File: src/rtl/pattern_recorder.sv
// pattern_recorder: button/live-pitch editor that owns the playback beats bus.
// Optional define PATTERN_DEBOUNCE_EN adds a per-button debounce stage.
module pattern_recorder #(
    parameter int NUM_BEATS   = 16,
    parameter int CLK_FREQ    = 12_000_000,
    parameter int DEBOUNCE_MS = 10
) (
    input  logic                         clk,
    input  logic                         rst_n,
    input  logic                         btn_next,
    input  logic                         btn_prev,
    input  logic                         btn_up,
    input  logic                         btn_down,
    input  logic                         btn_write,
    input  logic                         rec_arm,
    input  logic [3:0]                   live_pitch,
    input  logic [$clog2(NUM_BEATS)-1:0] beat_count,
    output logic [NUM_BEATS*4-1:0]       beats,
    output logic [$clog2(NUM_BEATS)-1:0] cursor,
    output logic [3:0]                   edit_pitch,
    output logic                         recording,
    output logic                         wr_strobe
);

    localparam int CW = $clog2(NUM_BEATS);
    localparam logic [CW-1:0] LAST = CW'(NUM_BEATS - 1);

    if (NUM_BEATS < 2 || CLK_FREQ < 1000 || DEBOUNCE_MS < 1) begin : g_bad_cfg
        $error("pattern_recorder: unsupported parameters");
    end

    typedef enum logic [1:0] {
        EDIT,
        ARMED,
        RECORD,
        CLEAR
    } state_t;

    // bit order: {write, down, up, prev, next}
    logic [4:0] raw;
    logic [4:0] sync1;
    logic [4:0] sync2;
    logic [4:0] clean;
    logic [4:0] hist;
    logic [4:0] press;
    logic       arm_s1;
    logic       arm_s2;

    logic p_next;
    logic p_prev;
    logic p_up;
    logic p_down;
    logic p_write;

    assign raw = {btn_write, btn_down, btn_up, btn_prev, btn_next};

    always_ff @(posedge clk or negedge rst_n) begin
        if (!rst_n) begin
            sync1  <= '0;
            sync2  <= '0;
            arm_s1 <= 1'b0;
            arm_s2 <= 1'b0;
        end else begin
            sync1  <= raw;
            sync2  <= sync1;
            arm_s1 <= rec_arm;
            arm_s2 <= arm_s1;
        end
    end

`ifdef PATTERN_DEBOUNCE_EN
    localparam int DB_RAW    = CLK_FREQ / 1000 * DEBOUNCE_MS;
    localparam int DB_CYCLES = (DB_RAW < 1) ? 1 : DB_RAW;
    localparam int DBW       = $clog2(DB_CYCLES + 1);

    logic [DBW-1:0] db_cnt [5];

    // clean only follows sync2 once the new level has held DB_CYCLES cycles
    always_ff @(posedge clk or negedge rst_n) begin
        if (!rst_n) begin
            clean <= '0;
            for (int i = 0; i < 5; i++) begin
                db_cnt[i] <= '0;
            end
        end else begin
            for (int i = 0; i < 5; i++) begin
                if (sync2[i] == clean[i]) begin
                    db_cnt[i] <= '0;
                end else if (db_cnt[i] == DBW'(DB_CYCLES - 1)) begin
                    clean[i]  <= sync2[i];
                    db_cnt[i] <= '0;
                end else begin
                    db_cnt[i] <= db_cnt[i] + 1'b1;
                end
            end
        end
    end
`else
    assign clean = sync2;
`endif

    always_ff @(posedge clk or negedge rst_n) begin
        if (!rst_n) begin
            hist <= '0;
        end else begin
            hist <= clean;
        end
    end

    assign press   = clean & ~hist;
    assign p_next  = press[0];
    assign p_prev  = press[1];
    assign p_up    = press[2];
    assign p_down  = press[3];
    assign p_write = press[4];

    function automatic logic [CW-1:0] inc(input logic [CW-1:0] v);
        return (v == LAST) ? '0 : v + 1'b1;
    endfunction

    function automatic logic [CW-1:0] dec(input logic [CW-1:0] v);
        return (v == '0) ? LAST : v - 1'b1;
    endfunction

    state_t        state;
    logic [CW-1:0] bc_q;
    logic [CW-1:0] clr_idx;
    logic          rec_done;
    logic          bc_chg;

    assign bc_chg = (beat_count != bc_q);

    always_ff @(posedge clk or negedge rst_n) begin
        if (!rst_n) begin
            state      <= EDIT;
            beats      <= '0;
            cursor     <= '0;
            edit_pitch <= 4'h0;
            recording  <= 1'b0;
            wr_strobe  <= 1'b0;
            bc_q       <= '0;
            clr_idx    <= '0;
            rec_done   <= 1'b0;
        end else begin
            bc_q      <= beat_count;
            wr_strobe <= 1'b0;
            unique case (state)
                EDIT: begin
                    if (arm_s2) begin
                        state <= ARMED;
                    end else if (p_up && p_down) begin
                        state   <= CLEAR;
                        clr_idx <= '0;
                    end else begin
                        priority case (1'b1)
                            p_write: begin
                                beats[{cursor, 2'b00} +: 4] <= edit_pitch;
                                wr_strobe <= 1'b1;
                                cursor    <= inc(cursor);
                            end
                            (p_next && !p_prev): cursor <= inc(cursor);
                            (p_prev && !p_next): cursor <= dec(cursor);
                            default: ;
                        endcase
                        unique case (1'b1)
                            p_up:    edit_pitch <= edit_pitch + 4'd1;
                            p_down:  edit_pitch <= edit_pitch - 4'd1;
                            default: ;
                        endcase
                    end
                end
                ARMED: begin
                    if (!arm_s2) begin
                        state <= EDIT;
                    end else if (bc_chg && beat_count == '0) begin
                        // entry capture lands in slot 0
                        state     <= RECORD;
                        recording <= 1'b1;
                        beats[3:0] <= live_pitch;
                        wr_strobe <= 1'b1;
                        rec_done  <= 1'b0;
                    end
                end
                RECORD: begin
                    if (!arm_s2) begin
                        state     <= EDIT;
                        recording <= 1'b0;
                    end else if (bc_chg) begin
                        if (rec_done) begin
                            state     <= EDIT;
                            recording <= 1'b0;
                        end else begin
                            beats[{beat_count, 2'b00} +: 4] <= live_pitch;
                            wr_strobe <= 1'b1;
                            rec_done  <= (beat_count == LAST);
                        end
                    end
                end
                CLEAR: begin
                    beats[{clr_idx, 2'b00} +: 4] <= 4'h0;
                    wr_strobe <= 1'b1;
                    clr_idx   <= inc(clr_idx);
                    if (clr_idx == LAST) begin
                        state <= EDIT;
                    end
                end
                default: state <= EDIT;
            endcase
        end
    end

endmodule

File: config.mk
export PLATFORM = ihp-sg13g2
export DESIGN_NAME = pattern_recorder
export DESIGN_NICKNAME = d
export VERILOG_FILES = /design/src/rtl/pattern_recorder.sv
export SDC_FILE = /design/constraint.sdc
export NUM_CORES = 1
export LEC_CHECK = 0
export BUFFER_PORTS_ARGS = -buffer_cell sg13g2_buf_2
export CAP_MARGIN = 20
export CORE_ASPECT_RATIO = 1.5
export CORE_UTILIZATION = 30
export CTS_CLUSTER_DIAMETER = 50
export DETAILED_ROUTE_END_ITERATION = 8
export HOLD_SLACK_MARGIN = 0.05
export SYNTH_ARGS = -nofsm -noshare
export SYNTH_HDL_FRONTEND = slang
export SYNTH_SLANG_ARGS = --single-unit
File: constraint.sdc
create_clock -name clk -period 4.2 [get_ports clk]
set_input_delay 1.05 -clock clk [delete_from_list [all_inputs] [get_ports clk]]
set_output_delay 1.05 -clock clk [all_outputs]
set_load 0.01 [all_outputs]
==> results by stage, run 1 <==
Worst setup path:
- The arrival time of the worst setup path is 2.45 ns.
- The kind of cell with the highest combined delay along the critical path is simple AND/OR/NAND/NOR gates.
- The worst register-to-register path has a setup slack of 2.44 ns.
- In this run the worst path has a maximum fanout of 8.
- The slowest library cell on the worst path is nor4_2.
- The signal on the critical path passes through buf_2 > buf_1 > xor2_1 > nor4_2 > nand2_2 > and2_1 > buf_1 > o21ai_1 > o21ai_1.
- For the worst setup path, the data required time is about 4.4 ns.
- The critical path endpoint category is a flip-flop.
- By startpoint and endpoint, the worst setup path is classified as in -> reg.
- The sort of element at the start of the critical path is an input port.
- Together, buffers and inverters on the worst path number 3.
- On the worst path, the slowest cell contributes a delay of between 0.2 and 0.3 ns.

Route:
- The number of detailed-routing iterations run before antenna repair is 4.
- The remaining antenna violation count after routing is 0.
- The vias per cell is approximately 7.0.
- The total DRC errors in the routed layout is 0.
- The final routed wirelength across all metal layers is between 20 and 25 mm.
- Detailed routing placed a total of between 9 and 10 mm of wire on Metal3.
- The total via count in the routed design is ~5,300.
- In this run, the number of DRC markers left after iteration 0 of detailed routing was 401.
- The detailed-routed wire length on Metal4 is 1.94 mm.
- The detailed router put a total of around 12 mm of wire on Metal2.
- Routed signal wires occupy layers up through Metal5.
- The routed length per instance is roughly 32 um.

Logic synthesis:
- Counting distinct cell types in the post-synthesis netlist gives 31.
- In the synthesized netlist the dominant register cell turns out to be dfrbpq_1.
- In this run the biggest area consumer among cell types represents around 50% of the synthesized area.
- Averaged over all synthesized cells, the footprint is 15.7 um2.
- Of the synthesized area, sequential elements account for between 40% and 50%.
- In the post-synthesis netlist, the biggest area contributors are dfrbpq_1, o21ai_1, a22oi_1.
- The synthesized netlist occupies a cell area of ~0.010 mm2.
- The synthesis-stage register bit count is ~100.
- Of all cell types, the one taking the most synthesized area is dfrbpq_1.
- The total nets after synthesis is ~650.
- For this run, the number of Yosys warnings is 1.
- Synthesis produced a netlist whose cell count is about 640.

Layout:
- The top cell types in the final layout, fill and taps aside, are dfrbpq_1, nand2_1, buf_2, o21ai_1, a22oi_1.
- The final non-filler cell total is 755.
- The total area of multi-input combinational cells is 0.00446 mm2.
- Leaving out fill and tap cells, the most frequent cell in the layout is dfrbpq_1.
- The filler cell count is about 2,200.
- The signed area change from the synthesized netlist to the final layout is 15.6%.
- The sequential cells in the finished layout cover a total of 0.00500 mm2.
- In the final layout, the share of cells above drive strength 1 is approximately 15%.
- The repair_antennas step left the layout with diodes totalling 0.
- The number of nets in the layout is about 760.

Timing:
- Subtracting the final worst setup slack from the clock period gives approximately 2.3 ns.
- The final setup TNS is 0 ns.
- The max-slew violation total from the final report came to 0.
- For the final database, setup skew stands at a little over 0.006 ns.
- The transition at the pin with the smallest max-transition slack is around 0.64 ns.
- The number of hold-slack violations in the final timing report is 0.
- The worst pin sits at a relative slew slack of 74.5%.
- The fmax is roughly 0.44 GHz.
- The final number of setup-violating endpoints is 0.
- Setup repair after global routing left no endpoint under its margin.
- The number of max-fanout violations in the final report came to 1.
- In the finished design, the share of the clock period the worst path needs comes to a little over half.

Floorplan:
- 90 I/O pins were placed.
- The initial utilization of the core area, before any placement, comes to a little under a third.
- From bottom edge to top edge, the die measures 259 um.
- The horizontal die dimension is between 150 and 200 um.
- The tap cell count is 0.
- Row generation in the floorplan step produced 58 rows.
- The area of the die is between 0.04 and 0.05 mm2.
- The region available for standard cell placement spans 0.0326 mm2.

Place:
- The instance count after placement with tap cells included is between 700 and 800.
- The final HPWL from detailed placement is roughly 20 mm.
- The count of buffers added on input and output ports is 89.
- At the end of routability-driven placement, the weighted congestion stood at a little over 0.5.

Clock tree:
- The maximum root-to-sink buffer count is 2.
- The cts-stage hold buffer count is 0.
- The CTS sink count is between 100 and 150.
- The clock input transition at the sequential cells of the worst setup and hold paths is roughly 0.03 ns.
- Gates resized during post-CTS repair numbered 0.
- In this run, CTS created clock tree buffers numbering 17.
- Clock latency on the worst-skew pair, taken at its later pin, is 0.30 ns.
- TritonCTS built the clock tree.
- The number of setup buffers added after CTS is 0.
- CTS placed an instance of buf_8 at the clock tree root.
- The H-tree generated during clock tree synthesis spans 4 levels.

Flow run:
- The total of max-cap violations is 0.

Power:
- The worst voltage drop across the vdd grid is about 2.9 mV.
- In this run the static leakage power is 1360 nW.
- The power density relative to cell area is between 300 and 400 mW/mm2.

Global route:
- After global routing the overflow that remains totals 0.
- The first global-routing pass estimated 36.4 mm of wire.
- The number of global-route vias before repair is roughly 5,000.
- Entering global routing, the biggest net connects 17 pins.
- The initial antenna violation count is 0.
- The overall global routing resource usage is slightly below 7%.

Min path:
- In this run the worst hold path is classified as reg -> reg.

Outcome:
- The final reports fail on max-fanout violations.
- The run finished, with violations left.
## flip-flops by register name, indices dropped and copies added (netlist names)
signal / cells
recording: 1
edit_pitch: 4
hist: 5
rec_done: 1
beats: 64
arm_s2: 1
bc_q: 4
state: 2
sync1: 5
clr_idx: 4
clean: 5
cursor: 4
arm_s1: 1
wr_strobe: 1
## layer usage
metal | up-vias | track usage, %
Metal3 | 230 | 9.51
Metal2 | 2510 | 18.6
Metal5 | - | 0
Metal4 | 4 | 0.442
Metal1 | 2573 | -
## path summary, 6_finish.rpt
check | cells past startpoint | end | start
max | 9 | beats[30] | beat_count[0]
min reg2reg | 0 | clean[4] | sync1[4]
max reg2reg | 8 | beats[27] | arm_s2
min | 0 | clean[4] | sync1[4]
max in group asynchronous | 5 | sync1[4] | rst_n
min in group asynchronous | 1 | beats[4] | rst_n
## worst reg2reg max path, delay by kind of cell, from the launching register on
kind | cells | stage delay, ns
AND/OR/NAND/NOR | 3 | 0.49
flip-flops | 1 | 0.22
AO/OA/AOI/OAI | 2 | 0.42
buffers and inverters | 3 | 0.52
## Yosys cell counts (6+ instances only)
master and instances:
nor3_1 15, buf_2 8, a21o_1 12, and2_1 25, o21ai_1 84, xnor2_1 9, nand3_1 17, nand2_1 92
xor2_1 10, nand2_2 8, nand4_1 19, nor4_1 6, and3_1 6, a21oi_1 18, nor2_1 31, buf_1 46
nand2b_1 12, inv_1 10, dfrbpq_1 102, nor2b_1 17, a22oi_1 68
## cell type report
cell class / count / area share [%]
timing repair buffer: 149 / 10.8
clock buffer: 17 / 6.48
inverter: 10 / 0.471
multi-input combinational: 467 / 38.6
clock inverter: 10 / 0.471
sequential: 102 / 43.2
## cell families after synthesis
group	Yosys count	synth area share, %
AO/OA/AOI/OAI	187	18.9
XOR/XNOR	19	2.76
multiplexers	2	0.363
buffers and inverters	69	5.43
AND/OR/NAND/NOR	259	22.6
flip-flops	102	50.0
## metrics by stage
step	total power [mW]	setup slack, ns	util [%]	hold slack, ns	instance area (um2)
final	3.74	1.92	35.4	0.192	11600
after detailed placement	2.89	1.64	33.0	0.184	10800
after CTS	3.77	1.97	35.4	0.193	11600
after floorplan	2.47	2.05	-	0.184	10000
after global routing	3.95	1.83	35.4	0.198	11600
after global placement	2.88	1.70	33.0	0.185	10800
## power by group
part           internal, mW  switching (mW)
logic                 0.394           0.723
registers              1.65           0.112
clock network         0.577           0.288
total                  2.62            1.12
(Power assumes the default switching activity.)
==> run 2, diff against run 1 <==
Clock period 4.2 ns to 2.09 ns, I/O delays scaled along.
==> run 2 against run 1 <==
Against the previous run: the run still ends with max-fanout violations unresolved; sequential power is 100% higher; sequential share of layout area is 0.28 points lower; worst hold slack hardly changed; global-route usage is 0.11 points higher; clock power is 100% higher; non-clock buffer count is 9 higher; critical path depth stayed put; via count is 0.87% higher; cell count is 1.2% higher; power is 100% higher; utilization is 0.23 points higher; largest power group unchanged; highest routed layer is now Metal4.
==> results by stage, run 2 (same netlist as run 1, synthesis figures left out) <==
Layout:
- The number of nets in the layout is 772 (+1.2%).
- The area taken by flip-flops and latches came to 0.00500 mm2 (unchanged).
- The filler cell count is 2,138 (-1.2%).
- The flip-flop count of the largest register after layout is 64 (unchanged).
- The total area of multi-input combinational cells is 0.00446 mm2 (unchanged).
- The most common library cell in the layout ignoring fill and taps is dfrbpq_1.
- The post-route cell area came to 0.0116 mm2 (+0.66%).
- The final non-filler cell total is 764 (+1.2%).
- The fraction of layout cells with a size suffix above 1 was 15.7% (+0.21 points).
- Leaving out fill and tap cells, the most frequent cells in the layout are dfrbpq_1, nand2_1, buf_2, o21ai_1, a22oi_1.
- The area growth from synthesis to layout is 16.4%.
- The number of diodes is 0 (unchanged).
- The utilization of the core after routing came to 35.7% (+0.23 points).
- The top register by number of flip-flops is beats.

Outcome:
- The run finished, with violations left.
- The final reports fail on max-fanout violations.

Timing:
- The final setup TNS is 0 ns (unchanged).
- The headroom to the max-slew limit is 79.9% (+5.3 points).
- The transition at the pin with the smallest max-transition slack was 0.504 ns (-0.134 ns).
- Based on the critical path, the design can be clocked at up to roughly 0.58 GHz.
- The number of hold-slack violations in the final timing report is 0 (unchanged).
- Dividing the final minimum period by the clock period gives a little over 80%.
- The max-slew violation total from the final report is 0 (unchanged).
- The worst clock skew on the final layout is 0.0109 ns (+0.00465 ns).
- The number of max-fanout violations in the final report is 1 (unchanged).
- Setup repair after global routing left no endpoint under its margin.
- The final number of setup-violating endpoints is 0 (unchanged).
- The time the worst path needs with I/O delays and setup is around 1.7 ns.

Power:
- The power density relative to cell area is 651 mW/mm2 (+100%).
- The worst voltage drop across the vdd grid was 6.66 mV (+130%).
- The standby leakage power is 1360 nW (about the same).

Route:
- The Metal3 layer wire length in the routed design is 10.1 mm (+3.8%).
- The vias per cell is 7.02 (-0.32%).
- The detailed router's first-iteration violation count is 446 (+11%).
- The total DRC errors in the routed layout is 0 (unchanged).
- The detailed-routed wire length on Metal4 is 2.08 mm (+7.3%).
- The remaining antenna violation count after routing is 0 (unchanged).
- The total via count in the routed design was 5,363 (+0.87%).
- The number of detailed-routing iterations run before antenna repair is 4 (unchanged).
- The Metal2 routed wirelength after detailed routing is 12.4 mm (-0.27%).
- The routed length per instance was 32.2 um (+0.75%).
- The final routed wirelength across all metal layers was 24.6 mm (+2.0%).

Flow run:
- The total of max-cap violations is 0 (unchanged).

Place:
- The placer's final routability congestion estimate was 0.520 (+2.7%).
- The final HPWL from detailed placement is 20.0 mm (+0.88%).
- The count of input and output buffers is 89 (unchanged).
- The post-place instance area is 0.0108 mm2 (+0.71%).
- The instance count after placement with tap cells included came to 737 (+1.2%).

Clock tree:
- The number of buffers inserted during clock tree synthesis is 17 (unchanged).
- The worst-skew pair later-pin latency is 0.30 ns (about the same).
- The clock input transition at the sequential cells of the worst setup and hold paths is 0.03 ns (about the same).
- The maximum root-to-sink buffer count is 2 (unchanged).
- The setup fix buffers added after clock tree synthesis came to 0 (unchanged).
- The cts-stage hold buffer count is 0 (unchanged).
- The CTS sink count is 102 (unchanged).
- The number of cells upsized or downsized after cts is 0 (unchanged).
- Clock tree synthesis selected as its root buffer the cell buf_8.
- The clock tree from TritonCTS is done.
- The number of levels the H-tree was split into is 4 (unchanged).

Global route:
- The initial antenna violation count is 0 (unchanged).
- The first-pass GRT wire length is 36.8 mm (+0.91%).
- The total overflow reported by the global router is 0 (unchanged).
- The largest net degree at the start of global routing is 17 (unchanged).
- The number of global-route vias before repair is 5,176 (+3.1%).
- The overall global routing resource usage is 6.98% (+0.11 points).

Floorplan:
- The floorplan core area is 0.0326 mm2 (unchanged).
- The tap cell count came to 0 (unchanged).
- The starting density of the core came to 30.7% (unchanged).
- The area of the die came to 0.0476 mm2 (unchanged).
- The die span in y is 259 um (unchanged).
- The horizontal die dimension is 184 um (unchanged).
- The floorplan row count is 58 (unchanged).
- The top-level port count was 90 (unchanged).

Worst setup path:
- The sort of element at the start of the critical path is a flip-flop.
- The data required time at the worst endpoint was 2.26 ns (-2.11 ns).
- The arrival time of the worst setup path came to 1.91 ns (-0.54 ns).
- STA classifies the critical path endpoint as a flip-flop.
- The top fanout value on the critical path was 8 (unchanged).
- The start-to-end type of the worst setup path is reg -> reg.

Min path:
- In this run the worst hold path is classified as reg -> reg.
-- run 2: cell types whose count changed in the layout (fill, tap and decap cells not counted) --
cell   previous run  this run
buf_2            90        92
buf_1            59        65
buf_4             0         1
-- run 2: worst max-delay path, stage by stage, from the launching register on --
cell      delay [ns]
dfrbpq_1        0.20
buf_1           0.12
inv_1           0.16
nand3b_1        0.12
o21ai_1         0.22
buf_1           0.23
buf_1           0.16
nand4_1         0.25
nand2_1         0.10
o21ai_1         0.06
-- run 2: area by class of cell --
type,instances,area share [%]
clock buffer,17,6.44
timing repair buffer,158,11.4
clock inverter,10,0.468
multi-input combinational,467,38.3
sequential,102,42.9
inverter,10,0.468
-- run 2: report_power, final --
group	switching (mW)	internal, mW
clock network	0.588	1.16
registers	0.240	3.31
logic	1.47	0.804
-- run 2: final timing paths --
kind / start / end / slack [ns] / depth (start not counted)
setup / recovery: state[1] / beats[31] / 0.35 / 9
hold / removal: sync1[0] / clean[0] / 0.19 / 0
setup reg to reg: state[1] / beats[31] / 0.35 / 9
hold reg to reg: sync1[0] / clean[0] / 0.19 / 0
max in group asynchronous: rst_n / beats[37] / 1.08 / 3
min in group asynchronous: rst_n / beats[22] / 0.61 / 2
-- run 2: metrics by stage --
| step | power [mW] | hold WS (ns) | setup slack (ns) |
|---|---|---|---|
| final | 7.58 | 0.192 | 0.352 |
| after global routing | 7.99 | 0.195 | 0.125 |
| after CTS | 7.61 | 0.193 | 0.358 |
| after detailed placement | 5.85 | 0.184 | 0.263 |
| after global placement | 5.82 | 0.185 | 0.319 |
| after floorplan | 4.96 | 0.184 | 0.463 |
-- run 2: layer usage --
| layer | track usage [%] | vias to the layer above | part of all wire, % |
|---|---|---|---|
| Metal2 | 18.2 | 2505 | 50 |
| Metal1 | - | 2581 | - |
| Metal5 | 0 | - | 0 |
| Metal4 | 0.762 | 0 | 8.5 |
| Metal3 | 9.92 | 277 | 41 |
==> run 3, diff against run 2 <==
Clock period 2.09 ns to 1.8 ns, I/O delays scaled along.
==> run 3 against run 2 <==
Against the previous run: the flow still finishes with violations (max-fanout violations); maximum frequency grew 11%; global-route usage is essentially flat; combinational power grew 16%; critical endpoint is now beats[15]; via count shrank 1.6%; largest power group unchanged; sequential power grew 16%; register-to-register slack lost 0.12 ns; die area is the same; first-iteration DRC count shrank 7.8%; wire length shrank 0.81%.
==> results by stage, run 3 (same netlist as run 1, synthesis figures left out) <==
Floorplan:
- The tap cell count is 0 (unchanged).
- The horizontal die dimension was 184 um (unchanged).
- The floorplan core area was 0.0326 mm2 (unchanged).
- The top-level port count came to 90 (unchanged).
- The floorplan row count was 58 (unchanged).
- The area of the die is 0.0476 mm2 (unchanged).
- The starting density of the core is 30.7% (unchanged).
- The die span in y is 259 um (unchanged).

Layout:
- The post-route cell area is 0.0117 mm2 (+0.50%).
- The library cell used most frequently in the layout, excluding fill and tap cells, is dfrbpq_1.
- Compared with the post-synthesis result, the final layout area differs by 16.9%.
- The number of diodes is 0 (unchanged).
- The flip-flop count of the largest register after layout is 64 (unchanged).
- The number of nets in the layout is 779 (+0.91%).
- The area taken by flip-flops and latches is 0.00500 mm2 (unchanged).
- The total area of multi-input combinational cells is 0.00446 mm2 (unchanged).
- The fraction of layout cells with a size suffix above 1 is 16.5% (+0.77 points).
- beats holds more flip-flops than any other register.
- The utilization of the core after routing is 35.8% (+0.18 points).
- The top cell types in the final layout, fill and taps aside, are dfrbpq_1, buf_2, nand2_1, o21ai_1, a22oi_1.
- The filler cell count came to 2,139 (+0.047%).

Clock tree:
- The maximum root-to-sink buffer count is 2 (unchanged).
- The clock tree from TritonCTS is done.
- The CTS sink count is 102 (unchanged).
- The worst-skew pair later-pin latency is 0.30 ns (about the same).
- The clock input transition at the sequential cells of the worst setup and hold paths is 0.03 ns (about the same).
- The number of cells upsized or downsized after cts is 0 (unchanged).
- The setup fix buffers added after clock tree synthesis is 0 (unchanged).
- The number of buffers inserted during clock tree synthesis came to 17 (unchanged).
- The number of levels the H-tree was split into came to 4 (unchanged).
- The master cell of the clock root buffer is buf_8.
- The cts-stage hold buffer count was 0 (unchanged).

Power:
- The worst voltage drop across the vdd grid is 14.5 mV (+120%).
- The fraction of power spent switching nets is 30.1% (-0.22 points).
- The part of the power in the clock network was 23.0% (about the same).
- The power density relative to cell area is 752 mW/mm2 (+15%).
- The standby leakage power was 1360 nW (about the same).
- The net switching power is 2.65 mW (+15%).
- The internal power component is 6.14 mW (+16%).
- The part of the total power dissipated in sequential elements is 47.0% (about the same).
- The fraction of power consumed by combinational cells came to 30.0% (about the same).

Outcome:
- The flow ran to the end, but the final reports show violations.
- The final reports fail on max-fanout violations.

Worst setup path:
- The worst setup path is launched from a flip-flop.
- The family of cells with the greatest summed delay on the critical path is buffers and inverters.
- By startpoint and endpoint, the worst setup path is classified as reg -> reg.
- Traced cell by cell, the critical path runs through inv_1 > nand3b_1 > o21ai_1 > buf_1 > buf_1 > nand4_1 > nand2_1 > o21ai_1.
- The top fanout value on the critical path came to 8 (unchanged).
- The data required time at the worst endpoint was 1.98 ns (-0.28 ns).
- STA classifies the critical path endpoint as a flip-flop.
- Among all stages on the critical path, the largest delay is contributed by nand4_1.
- The critical path buffer and inverter count came to 3 (-1).
- The arrival time of the worst setup path is 1.75 ns (-0.16 ns).
- The stage delay of the slowest cell on the critical path is 0.26 ns (about the same).

Place:
- The count of input and output buffers is 89 (unchanged).
- The placer's final routability congestion estimate is 0.506 (-2.7%).
- The post-place instance area is 0.0109 mm2 (+0.54%).
- The final HPWL from detailed placement came to 19.8 mm (-0.69%).
- The placement-stage worst setup slack is 0.110 ns (-0.154 ns).

Route:
- The remaining antenna violation count after routing was 0 (unchanged).
- The vias per cell was 6.84 (-2.5%).
- The routed length per instance is 31.6 um (-1.7%).
- The number of detailed-routing iterations run before antenna repair is 5 (+1).
- The detailed router's first-iteration violation count is 411 (-7.8%).
- The final routed wirelength across all metal layers is 24.4 mm (-0.81%).
- The total via count in the routed design was 5,276 (-1.6%).
- The total DRC errors in the routed layout is 0 (unchanged).

Timing:
- The number of max-fanout violations in the final report is 1 (unchanged).
- The fmax is 0.637 GHz (+11%).
- The number of hold-slack violations in the final timing report came to 0 (unchanged).
- The max-slew violation total from the final report came to 0 (unchanged).
- The headroom to the max-slew limit was 84.8% (+4.9 points).
- The final number of setup-violating endpoints is 0 (unchanged).
- The worst clock skew on the final layout was 0.00686 ns (-0.00403 ns).
- Setup repair after global routing left no endpoint under its margin.
- The portion of the clock cycle consumed by the worst path in the final layout was 87.2% (+4.0 points).
- The time the worst path needs with I/O delays and setup is 1.57 ns (-0.169 ns).
- The transition at the pin with the smallest max-transition slack is 0.382 ns (-0.123 ns).
- The final setup TNS is 0 ns (unchanged).
- The post-route worst setup slack is 0.231 ns (-0.121 ns).

Global route:
- The largest net degree at the start of global routing is 17 (unchanged).
- The overall global routing resource usage was 6.97% (-0.012 points).
- The initial antenna violation count is 0 (unchanged).
- The first-pass GRT wire length was 36.5 mm (-0.59%).
- The number of global-route vias before repair is 5,104 (-1.4%).
- The total overflow reported by the global router is 0 (unchanged).

Min path:
- The min-delay analysis places its worst path in the category reg -> reg.

Flow run:
- The total of max-cap violations was 0 (unchanged).
run 3: cell count changes in the layout (fill, tap and decap cells not counted), sizes merged:
cell and delta:
buf +7
run 3: worst paths after layout:
check / cells after the start / start / slack, ns / to
hold reg to reg: 0 / sync1[2] / 0.19 / clean[2]
setup / recovery: 8 / arm_s2 / 0.23 / beats[15]
max in group asynchronous: 3 / rst_n / 0.89 / beats[17]
hold / removal: 0 / sync1[2] / 0.19 / clean[2]
min in group asynchronous: 1 / rst_n / 0.42 / beats[12]
setup reg to reg: 8 / arm_s2 / 0.23 / beats[15]
run 3: per-layer routing:
layer,GRT usage (%),vias up,wire length [um]
Metal5,0,-,0
Metal4,0.536,0,1900
Metal3,9.96,214,10200
Metal2,18.3,2471,12300
Metal1,-,2591,-
run 3: layout make-up:
cell class / count / share of cell area (%)
clock buffer: 17 / 6.41
multi-input combinational: 467 / 38.1
timing repair buffer: 165 / 11.8
inverter: 10 / 0.465
clock inverter: 10 / 0.465
sequential: 102 / 42.7
run 3: worst reg2reg max path: cells and delay by family (launching register included):
family / cells / stage delay (ns)
AOI/OAI and AO/OA: 2 / 0.29
DFF: 1 / 0.23
and+or+nand+nor: 3 / 0.47
buffers and inverters: 3 / 0.48
run 3: stage by stage:
step	instances	hold slack (ns)	power, mW
after global routing	771	0.195	9.27
after detailed placement	744	0.184	6.79
after CTS	771	0.193	8.85
after floorplan	638	0.184	5.76
after global placement	744	0.185	6.76
final	771	0.192	8.79
run 3: power by group through the flow:
stage	logic (mW)	clock network (mW)	registers (mW)
2_1_floorplan	1.64	0	4.12
3_3_place_gp	2.60	0	4.16
3_5_place_dp	2.62	0	4.16
4_1_cts	2.63	2.07	4.14
5_1_grt	2.92	2.15	4.19
6_report	2.63	2.03	4.13
